File: src/rtl/simon_pkg.sv
// Shared SIMON key-schedule definitions: z sequences, round function, constants, FSM states.
// Word-level helpers work on 64-bit containers and mask down to the active word size n.
package simon_pkg;

   typedef enum logic [1:0] {IDLE, FWD, REV} state_t;

   // Bit i of sequence z_J is Z_SEQ[J][61-i] (leftmost character is index 0).
   localparam logic [61:0] Z_SEQ [5] = '{
      62'b11111010001001010110000111001101111101000100101011000011100110,
      62'b10001110111110010011000010110101000111011111001001100001011010,
      62'b10101111011100000011010010011000101000010001111110010110110011,
      62'b11011011101011000110010111100000010010001010011100110100001111,
      62'b11010001111001101011011000100000010111000011001010010011101111
   };

   function automatic logic [63:0] word_mask(input int n);
      return (n >= 64) ? {64{1'b1}} : ((64'd1 << n) - 64'd1);
   endfunction

   function automatic logic [63:0] ror_n(input logic [63:0] x, input int r, input int n);
      logic [63:0] v;
      v = x & word_mask(n);
      return ((v >> r) | (v << (n - r))) & word_mask(n);
   endfunction

   function automatic logic [63:0] round_f(input logic [63:0] a, input logic [63:0] b,
                                           input int n, input int m);
      logic [63:0] t;
      t = ror_n(a, 3, n) ^ ((m == 4) ? (b & word_mask(n)) : 64'd0);
      return t ^ ror_n(t, 1, n);
   endfunction

   function automatic logic [63:0] c_const(input int n);
      return word_mask(n) & ~64'd3;
   endfunction

   function automatic logic z_bit(input int sel, input int idx);
      logic [61:0] z;
      logic [5:0]  b;
      z = Z_SEQ[3'(sel)];
      b = 6'(61 - (idx % 62));
      return z[b];
   endfunction

endpackage

File: src/rtl/simon_key_reverse_if.sv
// Load/stream bundle between the key scheduler (slave) and its controller/consumer (master).
interface simon_key_reverse_if #(
   parameter int N = 16,
   parameter int M = 4,
   parameter int T = 32
);
   logic                   start;
   logic [M*N-1:0]         key_in;
   logic                   busy;
   logic                   key_valid;
   logic                   key_ready;
   logic [N-1:0]           key_out;
   logic [$clog2(T)-1:0]   key_idx;
   logic                   done;

   modport master (output start, key_in, key_ready,
                   input  busy, key_valid, key_out, key_idx, done);
   modport slave  (input  start, key_in, key_ready,
                   output busy, key_valid, key_out, key_idx, done);
endinterface

File: src/rtl/simon_key_step.sv
// One SIMON key-schedule step over the M-word window, forward (next word) or reverse (previous word).
module simon_key_step import simon_pkg::*; #(
   parameter int N = 16,
   parameter int M = 4
) (
   input  logic [M*N-1:0] i_win,
   input  logic           i_z,
   input  logic           i_rev,
   output logic [N-1:0]   o_word
);
   logic [63:0] w_a;
   logic [63:0] w_b;
   logic [63:0] w_base;
   logic [63:0] w_f;

   // Reverse inverts k[i] = c^z^k[i-M]^f(k[i-1],k[i-3]) by solving for k[i-M].
   always_comb begin
      if (i_rev) begin
         w_a    = 64'(i_win[(M-2)*N +: N]);
         w_b    = 64'(i_win[0 +: N]);
         w_base = 64'(i_win[(M-1)*N +: N]);
      end else begin
         w_a    = 64'(i_win[(M-1)*N +: N]);
         w_b    = 64'(i_win[N +: N]);
         w_base = 64'(i_win[0 +: N]);
      end
      w_f    = round_f(w_a, w_b, N, M);
      o_word = N'(c_const(N) ^ w_base ^ w_f ^ {63'd0, i_z});
   end
endmodule

File: src/rtl/simon_key_reverse.sv
// SIMON inverse key scheduler: expands forward to the last M round keys, then streams
// k[T-1] .. k[0] over a valid/ready handshake by running the schedule backwards.
module simon_key_reverse import simon_pkg::*; #(
   parameter int N = 16,
   parameter int M = 4,
   parameter int T = 32,
   parameter int J = 0
) (
   input logic                clk,
   input logic                rst,
   simon_key_reverse_if.slave bus
);
   localparam int JW = $clog2(T + 1);
   localparam int IW = $clog2(T);

   state_t          r_state;
   state_t          w_state_nx;
   logic [M*N-1:0]  r_win;
   logic [JW-1:0]   r_j;
   logic [IW-1:0]   r_idx;
   logic            r_done;
   logic            w_hs;
   logic            w_last;
   logic            w_rev;
   logic            w_z;
   logic [N-1:0]    w_new;
   int              w_zidx;

   assign w_rev = (r_state == REV);

   always_comb begin
      w_zidx = int'(r_j);
      if (w_rev) w_zidx = (r_j == '0) ? 0 : int'(r_j) - 1;
      w_z = z_bit(J, w_zidx);
   end

   simon_key_step #(.N(N), .M(M)) u_step (
      .i_win  (r_win),
      .i_z    (w_z),
      .i_rev  (w_rev),
      .o_word (w_new)
   );

   always_comb begin
      w_state_nx = r_state;
      w_hs       = 1'b0;
      w_last     = 1'b0;
      unique case (r_state)
         IDLE: if (bus.start) w_state_nx = FWD;
         FWD:  if (r_j == JW'(T - M - 1)) w_state_nx = REV;
         REV: begin
            w_hs = bus.key_ready;
            if (w_hs && (r_idx == '0)) begin
               w_last     = 1'b1;
               w_state_nx = IDLE;
            end
         end
         default: w_state_nx = IDLE;
      endcase
   end

   // Once j reaches 0 the window only drains; r_idx keeps counting the remaining keys.
   always_ff @(posedge clk) begin
      if (rst) begin
         r_state <= IDLE;
         r_win   <= '0;
         r_j     <= '0;
         r_idx   <= '0;
         r_done  <= 1'b0;
      end else begin
         r_state <= w_state_nx;
         r_done  <= w_last;
         case (r_state)
            IDLE: if (bus.start) begin
               r_win <= bus.key_in;
               r_j   <= '0;
            end
            FWD: begin
               r_win <= {w_new, r_win[M*N-1:N]};
               r_j   <= r_j + JW'(1);
               if (r_j == JW'(T - M - 1)) r_idx <= IW'(T - 1);
            end
            REV: if (w_hs && !w_last) begin
               r_win <= {r_win[(M-1)*N-1:0], w_new};
               r_idx <= r_idx - IW'(1);
               if (r_j != '0) r_j <= r_j - JW'(1);
            end
            default: ;
         endcase
      end
   end

   assign bus.busy      = (r_state != IDLE);
   assign bus.key_valid = w_rev;
   assign bus.key_out   = r_win[(M-1)*N +: N];
   assign bus.key_idx   = r_idx;
   assign bus.done      = r_done;
endmodule

File: src/flat_wrapper.sv
// flat-port wrapper written by rule: the top's interface ports become plain ports
module simon_key_reverse_flat import simon_pkg::*;
#(
   parameter int N = 16,
   parameter int M = 4,
   parameter int T = 32,
   parameter int J = 0
)
  (clk, rst, bus_start, bus_key_in, bus_key_ready, bus_busy, bus_key_valid, bus_key_out, bus_key_idx, bus_done);
  simon_key_reverse_if #(.N(N), .M(M), .T(T)) bus_i ();
  input logic clk;
  input logic rst;
  input wire logic [$bits(bus_i.start)-1:0] bus_start;
  input wire logic [$bits(bus_i.key_in)-1:0] bus_key_in;
  input wire logic [$bits(bus_i.key_ready)-1:0] bus_key_ready;
  output wire logic [$bits(bus_i.busy)-1:0] bus_busy;
  output wire logic [$bits(bus_i.key_valid)-1:0] bus_key_valid;
  output wire logic [$bits(bus_i.key_out)-1:0] bus_key_out;
  output wire logic [$bits(bus_i.key_idx)-1:0] bus_key_idx;
  output wire logic [$bits(bus_i.done)-1:0] bus_done;
  assign bus_i.start = bus_start;
  assign bus_i.key_in = bus_key_in;
  assign bus_i.key_ready = bus_key_ready;
  assign bus_busy = bus_i.busy;
  assign bus_key_valid = bus_i.key_valid;
  assign bus_key_out = bus_i.key_out;
  assign bus_key_idx = bus_i.key_idx;
  assign bus_done = bus_i.done;
  simon_key_reverse #(.N(N), .M(M), .T(T), .J(J)) u_core (.clk(clk), .rst(rst), .bus(bus_i));
endmodule
File: config.mk
export PLATFORM = asap7
export DESIGN_NAME = simon_key_reverse_flat
export DESIGN_NICKNAME = d
export VERILOG_FILES = /design/src/rtl/simon_pkg.sv /design/src/rtl/simon_key_reverse_if.sv /design/src/rtl/simon_key_step.sv /design/src/rtl/simon_key_reverse.sv /design/src/flat_wrapper.sv
export SDC_FILE = /design/constraint.sdc
export NUM_CORES = 1
export LEC_CHECK = 0
export BUFFER_PORTS_ARGS = -buffer_cell BUFx2_ASAP7_75t_R
export CORE_ASPECT_RATIO = 1.4
export CORE_MARGIN = 1
export CORE_UTILIZATION = 50
export CORNER = TC
export DETAILED_ROUTE_END_ITERATION = 12
export PLACE_DENSITY = 0.71
export SETUP_SLACK_MARGIN = 30.0
export SYNTH_ARGS = -nofsm -noshare
export SYNTH_HDL_FRONTEND = slang
export SYNTH_SLANG_ARGS = --single-unit
File: constraint.sdc
# times in ps, capacitances in fF
create_clock -name clk -period 640 [get_ports clk]
set_input_delay 64 -clock clk [delete_from_list [all_inputs] [get_ports clk]]
set_output_delay 64 -clock clk [all_outputs]
set_load 1 [all_outputs]
==> impl_metrics.py, run 1 <==
metrics = {
    "clocking": {
        "clk_latency_ps": 68,
        "cts-hold-fix-buffers": 0,
        "cts_root_buf": "BUFx4",
        "clkTransAtPathRegs_ps": 26,
        "cts.repair.resized": 0,
        "cts_num_sinks": 78,
        "cts_buffers": 9,
        "cts_max_path_buffers": 2,
        "cts_setup_buffers": 0,
        "cts_tree": "built",
        "cts_max_level": 3,
    },
    "placement": {
        "post-dp-hpwl_um": 1630,
        "globalplace.congestion": 0.549,
        "dpl_cell_area_um2": 111,
        "portBuffers": 91,
        "placed_cells": 1012,
    },
    "floorplanning": {
        "core_area_um2": 209,
        "die_area_um2": 278,
        "design.portCount": 92,
        "start_util": 0.513,
        "die-width_um": 14.4,
        "row_count": 63,
        "die_h_um": 19.3,
    },
    "final_layout": {
        "drive_gt1_frac": 0.427,
        "layout.cells.non_filler": 1028,
        "final_nets": 965,
        "diodes": 0,
        "area_growth_pct": 4.59,
        "design_area_um2": 112,
    },
    "worst_setup_path": {
        "crit_arrival_ps": 567,
        "required_ps": 690,
        "start_kind": "flop",
        "critPathMaxFanout": 54,
        "crit_type": "reg -> reg",
        "rrSetupSlack_ps": 124,
        "cp-end-kind": "flop",
    },
    "routing": {
        "m4_length_um": 216,
        "viasPerCell": 8.12,
        "drc": 0,
        "vias": 8344,
        "wl_m2_um": 916,
        "wl_per_cell_um": 2.41,
        "drtPass1Iterations": 4,
        "drt-initial-drc-count": 182,
        "wl_m3_um": 1260,
        "antenna_left": 0,
        "finalWirelength_um": 2470,
    },
    "pwr": {
        "seq_power_share": 0.324,
        "p_clk_frac": 0.137,
        "ir_worst_vdd_uv": 1660,
        "p_leak_nw": 91.0,
        "p_sw_frac": 0.379,
        "powerDensity_mw_per_mm2": 6100,
        "power.internal_mw": 0.425,
        "p_switching_mw": 0.259,
        "p_total_mw": 0.684,
        "pwr-share-comb": 0.539,
    },
    "global_route": {
        "grt_use_m3": 0.225,
        "grt_max_degree": 112,
        "grt_pass1_vias": 7421,
        "grt.overflow.total": 0,
        "m4_usage": 0.0200,
        "grt_pass1_wl_um": 3780,
        "gr-usage-all-layers": 0.105,
        "busiest_layer": "M2",
        "m2_usage": 0.234,
    },
    "yosys": {
        "async_flop_share": 0,
        "syn_area_um2": 107,
        "yosys-top-cells-count": "OA211x2 (109), AO21x1 (108), NAND2x1 (104)",
        "yosysSeqAreaShare": 0.212,
        "synth_area_per_cell_um2": 0.121,
        "synth_most_common_cell": "OA211x2",
        "synth_seq_cells": 78,
        "synth_cell_type_count": 44,
        "syn_inst": 888,
        "synth_top_area_share": 0.212,
        "synth_ff_type": "DFFHQNx1",
        "synth_warnings": 1,
        "yosys-top-cells-area": "DFFHQNx1 (21%), OA211x2 (12%), XNOR2x2 (10%), AO21x1 (8.8%), NAND2x1 (8.5%)",
        "yosysTopAreaCell": "DFFHQNx1",
        "syn_nets": 956,
    },
    "outcome": {
        "outcome": "complete, but fails checks",
        "violations": "slew limit",
    },
    "timing": {
        "max_slew_margin": -0.102,
        "max_freq_mhz": 1940,
        "rsz0062_at_grt": "false",
        "final.min_clock_period_ps": 516,
        "setup_viol": 0,
        "finalCritPeriodShare": 0.807,
        "drv_slew": 41,
        "tightestPinTransition_ps": 353,
        "fin_skew_ps": 5.70,
        "fin_tns_setup_ps": 0,
        "hold_viol_final": 0,
    },
    "flow_run": {
        "drv_cap": 0,
    },
    "hold_path": {
        "hold_class": "in -> reg",
    },
}
==> stage by stage <==
step / hold slack, ps / setup slack (ps) / utilization
floorplan: 62.9 / 273 / -
global placement: 68.7 / 147 / 0.528
detailed placement: 68.4 / 146 / 0.528
CTS: 13.8 / 142 / 0.536
global route: 12.7 / 114 / 0.536
finish: 16.8 / 124 / 0.536
==> worst max-delay path, stage by stage (launching register included) <==
cell      delay, ps
DFFHQNx2        111
INVx4            58
BUFx3            74
AND3x1           45
AO21x1           24
XNOR2x2          38
XNOR2x2          31
OR2x2            21
OAI21x1          11
AO21x1           31
AOI21x1          13
==> layout by cell type (no fill, tap or decap), types with 2 or more instances in the layout <==
cell type / netlist / layout
AND2x2: 9 / 9
AND3x1: 43 / 43
AND4x1: 5 / 5
AND5x1: 2 / 2
AO21x1: 108 / 108
AO221x1: 5 / 5
AO22x1: 17 / 17
AO32x1: 6 / 6
AOI211x1: 34 / 34
AOI21x1: 25 / 25
BUFx2: 87 / 92
BUFx3: 8 / 6
BUFx4: 0 / 9
BUFx6f: 5 / 3
DFFHQNx1: 78 / 76
INVx1: 32 / 32
INVx3: 1 / 5
INVx4: 1 / 2
NAND2x1: 104 / 104
NOR2x1: 26 / 26
OA211x2: 109 / 109
OA21x2: 44 / 44
OA31x2: 2 / 2
OAI21x1: 17 / 17
OR2x2: 19 / 19
OR3x1: 9 / 9
OR4x1: 3 / 3
XNOR2x1: 2 / 2
XNOR2x2: 68 / 68
XOR2x2: 3 / 3
==> power by group through the flow <==
stage               Sequential (mW)  Clock (mW)  Combinational [mW]
floorplan                     0.213           0               0.346
global placement              0.228           0               0.365
detailed placement            0.228           0               0.366
CTS                           0.222      0.0946               0.367
global route                  0.224      0.0985               0.384
finish                        0.222      0.0936               0.369
==> cells by family after synthesis <==
kind of cell | share of synthesized area
compound gates | 0.397
buf+inv | 0.0902
xor+xnor | 0.109
simple gates | 0.192
flops | 0.212
==> final timing paths <==
kind	start	end	depth (start not counted)
setup / recovery	u_core.r_state[1]	u_core.r_win[53]	10
hold / removal	bus_key_ready	u_core.bus.done	2
setup reg to reg	u_core.r_state[1]	u_core.r_win[53]	10
hold reg to reg	u_core.r_win[30]	u_core.r_win[30]	1
==> layer usage <==
layer | share of wire | vias to the layer above
M6 | 0 | 0
M4 | 0.087 | 69
M2 | 0.37 | 4593
M7 | 0 | -
M1 | - | 3189
M3 | 0.51 | 493
M5 | 0.031 | 0
==> sequential cells by signal, indices dropped and copies added, names as in the netlist <==
| signal | cells |
|---|---|
| u_core.r_state | 2 |
| u_core.bus.key_idx | 5 |
| u_core.r_j | 6 |
| u_core.bus.done | 1 |
| u_core.r_win | 64 |
==> layout make-up <==
| cell class | instances | area (um^2) |
|---|---|---|
| Fill cell | 1192 | 97.2 |
| Clock inverter | 5 | 0.394 |
| Sequential cell | 78 | 22.8 |
| Timing Repair Buffer | 100 | 7.60 |
| Inverter | 36 | 1.71 |
| Multi-Input combinational cell | 672 | 74.9 |
| Tap cell | 126 | 3.67 |
| Clock buffer | 11 | 1.20 |
(Power assumes the default switching activity.)
==> run 2: changes to the inputs <==
--- a/config.mk
+++ b/config.mk
@@ -11,7 +11,7 @@
 export CORE_UTILIZATION = 50
 export CORNER = TC
 export DETAILED_ROUTE_END_ITERATION = 12
-export PLACE_DENSITY = 0.71
+export PLACE_DENSITY = 0.74
 export SETUP_SLACK_MARGIN = 30.0
 export SYNTH_ARGS = -nofsm -noshare
 export SYNTH_HDL_FRONTEND = slang
==> constraint.sdc (replaced) <==
# times in ps, capacitances in fF
create_clock -name clk -period 420 [get_ports clk]
set_input_delay 42 -clock clk [delete_from_list [all_inputs] [get_ports clk]]
set_output_delay 42 -clock clk [all_outputs]
set_load 1 [all_outputs]
==> run 2 against run 1 <==
Compared with the run above:
- the flow now finishes without violations
- clock skew shrank 0.70 ps
- setup slack got worse by 87 ps
- total power rose by 56%
- global-route usage increased by 0.22 points
- combinational power is 59% higher
- routed wire length grew 3.8%
- critical path depth did not move
- highest routed layer unchanged
==> impl_metrics.py, run 2 (same netlist as run 1, synthesis figures left out) <==
metrics = {
    "final_layout": {
        "drive_gt1_frac": 0.442,
        "area_growth_pct": 7.78,
        "final_nets": 990,
        "diodes": 0,
        "largest_register_ffs": 64,
        "largest-register": "u_core.r_win",
        "layout_common_cells": "OA211x2 (109), AO21x1 (108), NAND2x1 (104), BUFx2 (92), DFFHQNx1 (76)",
        "final_common_cell": "OA211x2",
    },
    "routing": {
        "wl_per_cell_um": 2.44,
        "drc": 0,
        "drtPass1Iterations": 4,
        "antenna_left": 0,
        "drt-initial-drc-count": 203,
        "vias": 8478,
        "finalWirelength_um": 2570,
        "viasPerCell": 8.06,
    },
    "clocking": {
        "cts_num_sinks": 78,
        "cts_buffers": 9,
        "cts_tree": "built",
        "cts_max_level": 3,
        "cts_root_buf": "BUFx4",
        "clkTransAtPathRegs_ps": 26,
        "cts_max_path_buffers": 2,
        "clk_latency_ps": 67,
    },
    "timing": {
        "fin_ws_ps": 36.9,
        "rsz0062_at_grt": "true",
        "finalCritPeriodShare": 0.912,
        "fin_skew_ps": 4.99,
        "setup_viol": 0,
        "fin_tns_setup_ps": 0,
        "final.min_clock_period_ps": 383,
        "drv_slew": 0,
        "hold_viol_final": 0,
        "tightestPinTransition_ps": 170,
        "timing.hold.ws_ps": 4.99,
        "max_freq_mhz": 2610,
        "max_slew_margin": 0.469,
    },
    "pwr": {
        "p_total_mw": 1.07,
        "powerDensity_mw_per_mm2": 9230,
        "p_leak_nw": 97.7,
        "ir_worst_vdd_uv": 2810,
    },
    "worst_setup_path": {
        "critPathMaxFanout": 13,
        "cp-end-kind": "flop",
        "rrSetupSlack_ps": 37,
        "crit_type": "reg -> reg",
        "start_kind": "flop",
        "crit_arrival_ps": 439,
        "required_ps": 476,
    },
    "global_route": {
        "busiest_layer": "M3",
        "grt_use_m3": 0.238,
        "grt.overflow.total": 0,
        "grt_max_degree": 151,
        "grt_pass1_wl_um": 3860,
        "grt_pass1_vias": 7633,
        "m2_usage": 0.227,
        "m4_usage": 0.0233,
        "gr-usage-all-layers": 0.108,
    },
    "floorplanning": {
        "die_area_um2": 278,
        "row_count": 63,
        "die_h_um": 19.3,
        "design.portCount": 92,
        "die-width_um": 14.4,
        "core_area_um2": 209,
        "start_util": 0.513,
    },
    "placement": {
        "post-dp-hpwl_um": 1680,
        "globalplace.congestion": 0.561,
        "dpl_worst_slack_ps": 13.5,
        "portBuffers": 91,
    },
    "outcome": {
        "outcome": "finished clean",
    },
    "flow_run": {
        "drv_cap": 0,
    },
    "hold_path": {
        "hold_class": "in -> reg",
    },
}
[run 2: cell count changes in the layout (fill, tap and decap cells not counted)]
cell / change
BUFx10: +1
BUFx3: +15
BUFx24: +1
BUFx5: +1
INVx3: -2
BUFx16f: +2
BUFx4f: +2
INVx5: -1
BUFx6f: +5
[run 2: power breakdown]
part / switching, mW / internal (mW)
Clock: 0.0810 / 0.0690
Sequential: 0.0561 / 0.275
Combinational: 0.259 / 0.327
Total: 0.396 / 0.671
[run 2: metrics by stage]
stage	cells	area (um^2)	utilization
floorplan	888	107	-
global placement	1027	113	0.538
detailed placement	1027	113	0.538
CTS	1045	115	0.547
global route	1052	116	0.552
finish	1052	116	0.552
[run 2: cell type report]
cell class	instances	area (um^2)
Sequential cell	78	22.8
Inverter	36	1.71
Clock inverter	2	0.146
Clock buffer	13	1.56
Timing Repair Buffer	125	10.9
Tap cell	126	3.67
Fill cell	1182	93.7
Multi-Input combinational cell	672	74.9
[run 2: timing repair]
item                       CTS  global route
hold endpoints to repair     1             0
pin swaps                    0             3
setup endpoints to repair   35            19
setup buffers                2             5
resized for setup            3             2
hold buffers                 1             0
cloned                       0             2
[run 2: layer usage]
layer,wire length [um],part of all wire,up-vias
M1,-,-,3238
M2,883,0.34,4637
M3,1370,0.53,531
M4,234,0.091,72
M5,77,0.030,0
M6,0,0,0
M7,0,0,-
[run 2: path summary, 6_finish.rpt]
check,from,end,depth (start not counted)
worst max-delay path,u_core.r_state[0],u_core.r_win[0],10
worst min-delay path,rst,u_core.r_win[33],2
worst max register to register,u_core.r_state[0],u_core.r_win[0],10
worst min register to register,u_core.r_win[46],u_core.r_win[46],1
[run 2: critical path: stages, from the launching register on]
cell and delay (ps):
DFFHQNx3 90, BUFx6f 29, INVx4 15, OA31x2 37, XNOR2x2 37, OR3x1 28
AO32x1 35, AOI21x1 16, AO21x2 24, AND3x1 29, OA31x2 28
==> run 3: changes to the inputs <==
--- a/config.mk
+++ b/config.mk
@@ -11,7 +11,7 @@
 export CORE_UTILIZATION = 50
 export CORNER = TC
 export DETAILED_ROUTE_END_ITERATION = 12
-export PLACE_DENSITY = 0.74
+export PLACE_DENSITY = 0.71
 export SETUP_SLACK_MARGIN = 30.0
 export SYNTH_ARGS = -nofsm -noshare
 export SYNTH_HDL_FRONTEND = slang
==> constraint.sdc (replaced) <==
# times in ps, capacitances in fF
create_clock -name clk -period 450 [get_ports clk]
set_input_delay 45 -clock clk [delete_from_list [all_inputs] [get_ports clk]]
set_output_delay 45 -clock clk [all_outputs]
set_load 1 [all_outputs]
==> run 3 against run 2 <==
Compared with the run above:
- highest routed layer unchanged
- core utilization decreased by 0.74 points
- cell area decreased by 1.3%
- largest cell class unchanged
- via count decreased by 0.79%
- critical path type unchanged
- critical endpoint is now u_core.r_win[49]
==> impl_metrics.py, run 3 (same netlist as run 1, synthesis figures left out) <==
metrics = {
    "routing": {
        "antenna_left": 0,
        "drtPass1Iterations": 4,
        "drc": 0,
        "viasPerCell": 8.07,
        "wl_per_cell_um": 2.38,
        "drt-initial-drc-count": 289,
        "vias": 8411,
        "finalWirelength_um": 2480,
    },
    "final_layout": {
        "area_growth_pct": 6.34,
        "multi_input_area_um2": 74.9,
        "drive_gt1_frac": 0.436,
        "final_nets": 982,
        "largest_register_ffs": 64,
        "n_fill_cell": 1196,
        "post-route-util": 0.545,
        "layout_common_cells": "OA211x2 (109), AO21x1 (108), NAND2x1 (104), BUFx2 (94), DFFHQNx1 (76)",
        "seqCellArea_um2": 22.8,
        "diodes": 0,
        "final_common_cell": "OA211x2",
        "layout.cells.non_filler": 1042,
        "largest-register": "u_core.r_win",
    },
    "floorplanning": {
        "design.portCount": 92,
        "die-width_um": 14.4,
        "die_area_um2": 278,
        "start_util": 0.513,
        "core_area_um2": 209,
        "die_h_um": 19.3,
        "row_count": 63,
    },
    "worst_setup_path": {
        "critPathMaxFanout": 72,
        "cp_slowest_cell": "DFFHQNx2",
        "path_delay_family": "compound AO/OA/AOI/OAI gates",
        "crit_arrival_ps": 461,
        "required_ps": 512,
        "r2r-start": "u_core.r_state[1]",
        "crit_type": "reg -> reg",
        "cp-startpoint": "u_core.r_state[1]",
        "worstPathCellList": "INVx4 > BUFx6f > AND3x1 > AO21x1 > XNOR2x1 > XNOR2x2 > OR2x2 > AO21x1 > AO21x1 > OA211x2",
        "crit_end": "u_core.r_win[49]",
        "rrSetupSlack_ps": 51,
        "cp.depth": 10,
        "cpMostUsedCell": "AO21x1",
        "cp-end-kind": "flop",
        "start_kind": "flop",
        "r2r_cells": 10,
        "r2r-end": "u_core.r_win[49]",
        "worst-path-buf-inv": 2,
        "slowest_delay_ps": 70,
    },
    "clocking": {
        "cts_max_path_buffers": 2,
        "clk_latency_ps": 65,
        "cts_max_level": 3,
        "cts_num_sinks": 78,
        "cts.repair.resized": 0,
        "cts_tree": "built",
        "clkTransAtPathRegs_ps": 23,
        "cts_root_buf": "BUFx4",
        "cts_buffers": 9,
    },
    "pwr": {
        "ir_worst_vdd_uv": 3050,
        "p_total_mw": 0.993,
        "p_leak_nw": 94.5,
        "powerDensity_mw_per_mm2": 8700,
    },
    "flow_run": {
        "drv_cap": 0,
    },
    "outcome": {
        "outcome": "finished clean",
    },
    "global_route": {
        "gr-usage-all-layers": 0.108,
        "grt.overflow.total": 0,
        "grt_pass1_wl_um": 3880,
        "grt_max_degree": 103,
        "grt_pass1_vias": 7670,
    },
    "placement": {
        "placed_cells": 1026,
        "portBuffers": 91,
        "globalplace.congestion": 0.557,
        "post-dp-hpwl_um": 1670,
    },
    "timing": {
        "max_slew_margin": 0.306,
        "timing.hold.ws_ps": 15.3,
        "drv_slew": 0,
        "rsz0062_at_grt": "false",
        "max_freq_mhz": 2510,
        "final.min_clock_period_ps": 399,
        "fin_skew_ps": 3.78,
        "tightestPinTransition_ps": 222,
        "finalCritPeriodShare": 0.887,
        "setup_viol": 0,
        "fin_tns_setup_ps": 0,
        "hold_viol_final": 0,
    },
    "hold_path": {
        "hold_class": "in -> reg",
    },
}
==> run 3: cell type report <==
class | count | area share
clock buffer | 13 | 0.0149
sequential | 78 | 0.200
inverter | 36 | 0.0149
timing repair buffer | 117 | 0.0820
tap | 126 | 0.0322
multi-input combinational | 672 | 0.656
==> run 3: repair_timing <==
action,CTS,global route
hold endpoints to repair,1,0
endpoints found under the setup margin,0,1
hold buffers,1,0
setup buffers,0,2
==> run 3: through the flow <==
step,area (um^2),setup slack (ps)
floorplan,107,82.9
global placement,112,57.4
detailed placement,112,50.3
CTS,114,50.0
global route,114,45.5
finish,114,51.0
==> run 3: routing by layer <==
| metal | wire length (um) | share of wire | up-vias | track usage |
|---|---|---|---|---|
| M1 | - | - | 3219 | - |
| M2 | 898 | 0.36 | 4631 | 0.229 |
| M3 | 1300 | 0.52 | 490 | 0.238 |
| M4 | 208 | 0.084 | 71 | 0.0223 |
| M5 | 76 | 0.031 | 0 | 0.0301 |
| M6 | 0 | 0 | 0 | 0 |
| M7 | 0 | 0 | - | 0 |
==> run 3: tightest hold or removal path, stage by stage <==
cell	delay (ps)
BUFx2	19
AOI221x1	15
AOI211x1	16
==> run 3: worst min path at each step <==
stage | from | end | slack (ps) | cells after the start
final | bus_key_in[48] | u_core.r_win[48] | 15 | 3
after global routing | bus_key_in[48] | u_core.r_win[48] | 11 | 3
after CTS | bus_key_in[48] | u_core.r_win[48] | 12 | 3
after detailed placement | u_core.r_win[32] | u_core.r_win[32] | 69 | 1
after global placement | u_core.r_win[32] | u_core.r_win[32] | 69 | 1
after floorplan | bus_key_ready | u_core.bus.done | 47 | 1
==> run 3: power by group <==
part | internal, mW | switching (mW) | leakage, nW
combinational | 0.300 | 0.240 | 74.5
clock | 0.0717 | 0.0717 | 2.23
sequential | 0.256 | 0.0524 | 17.8
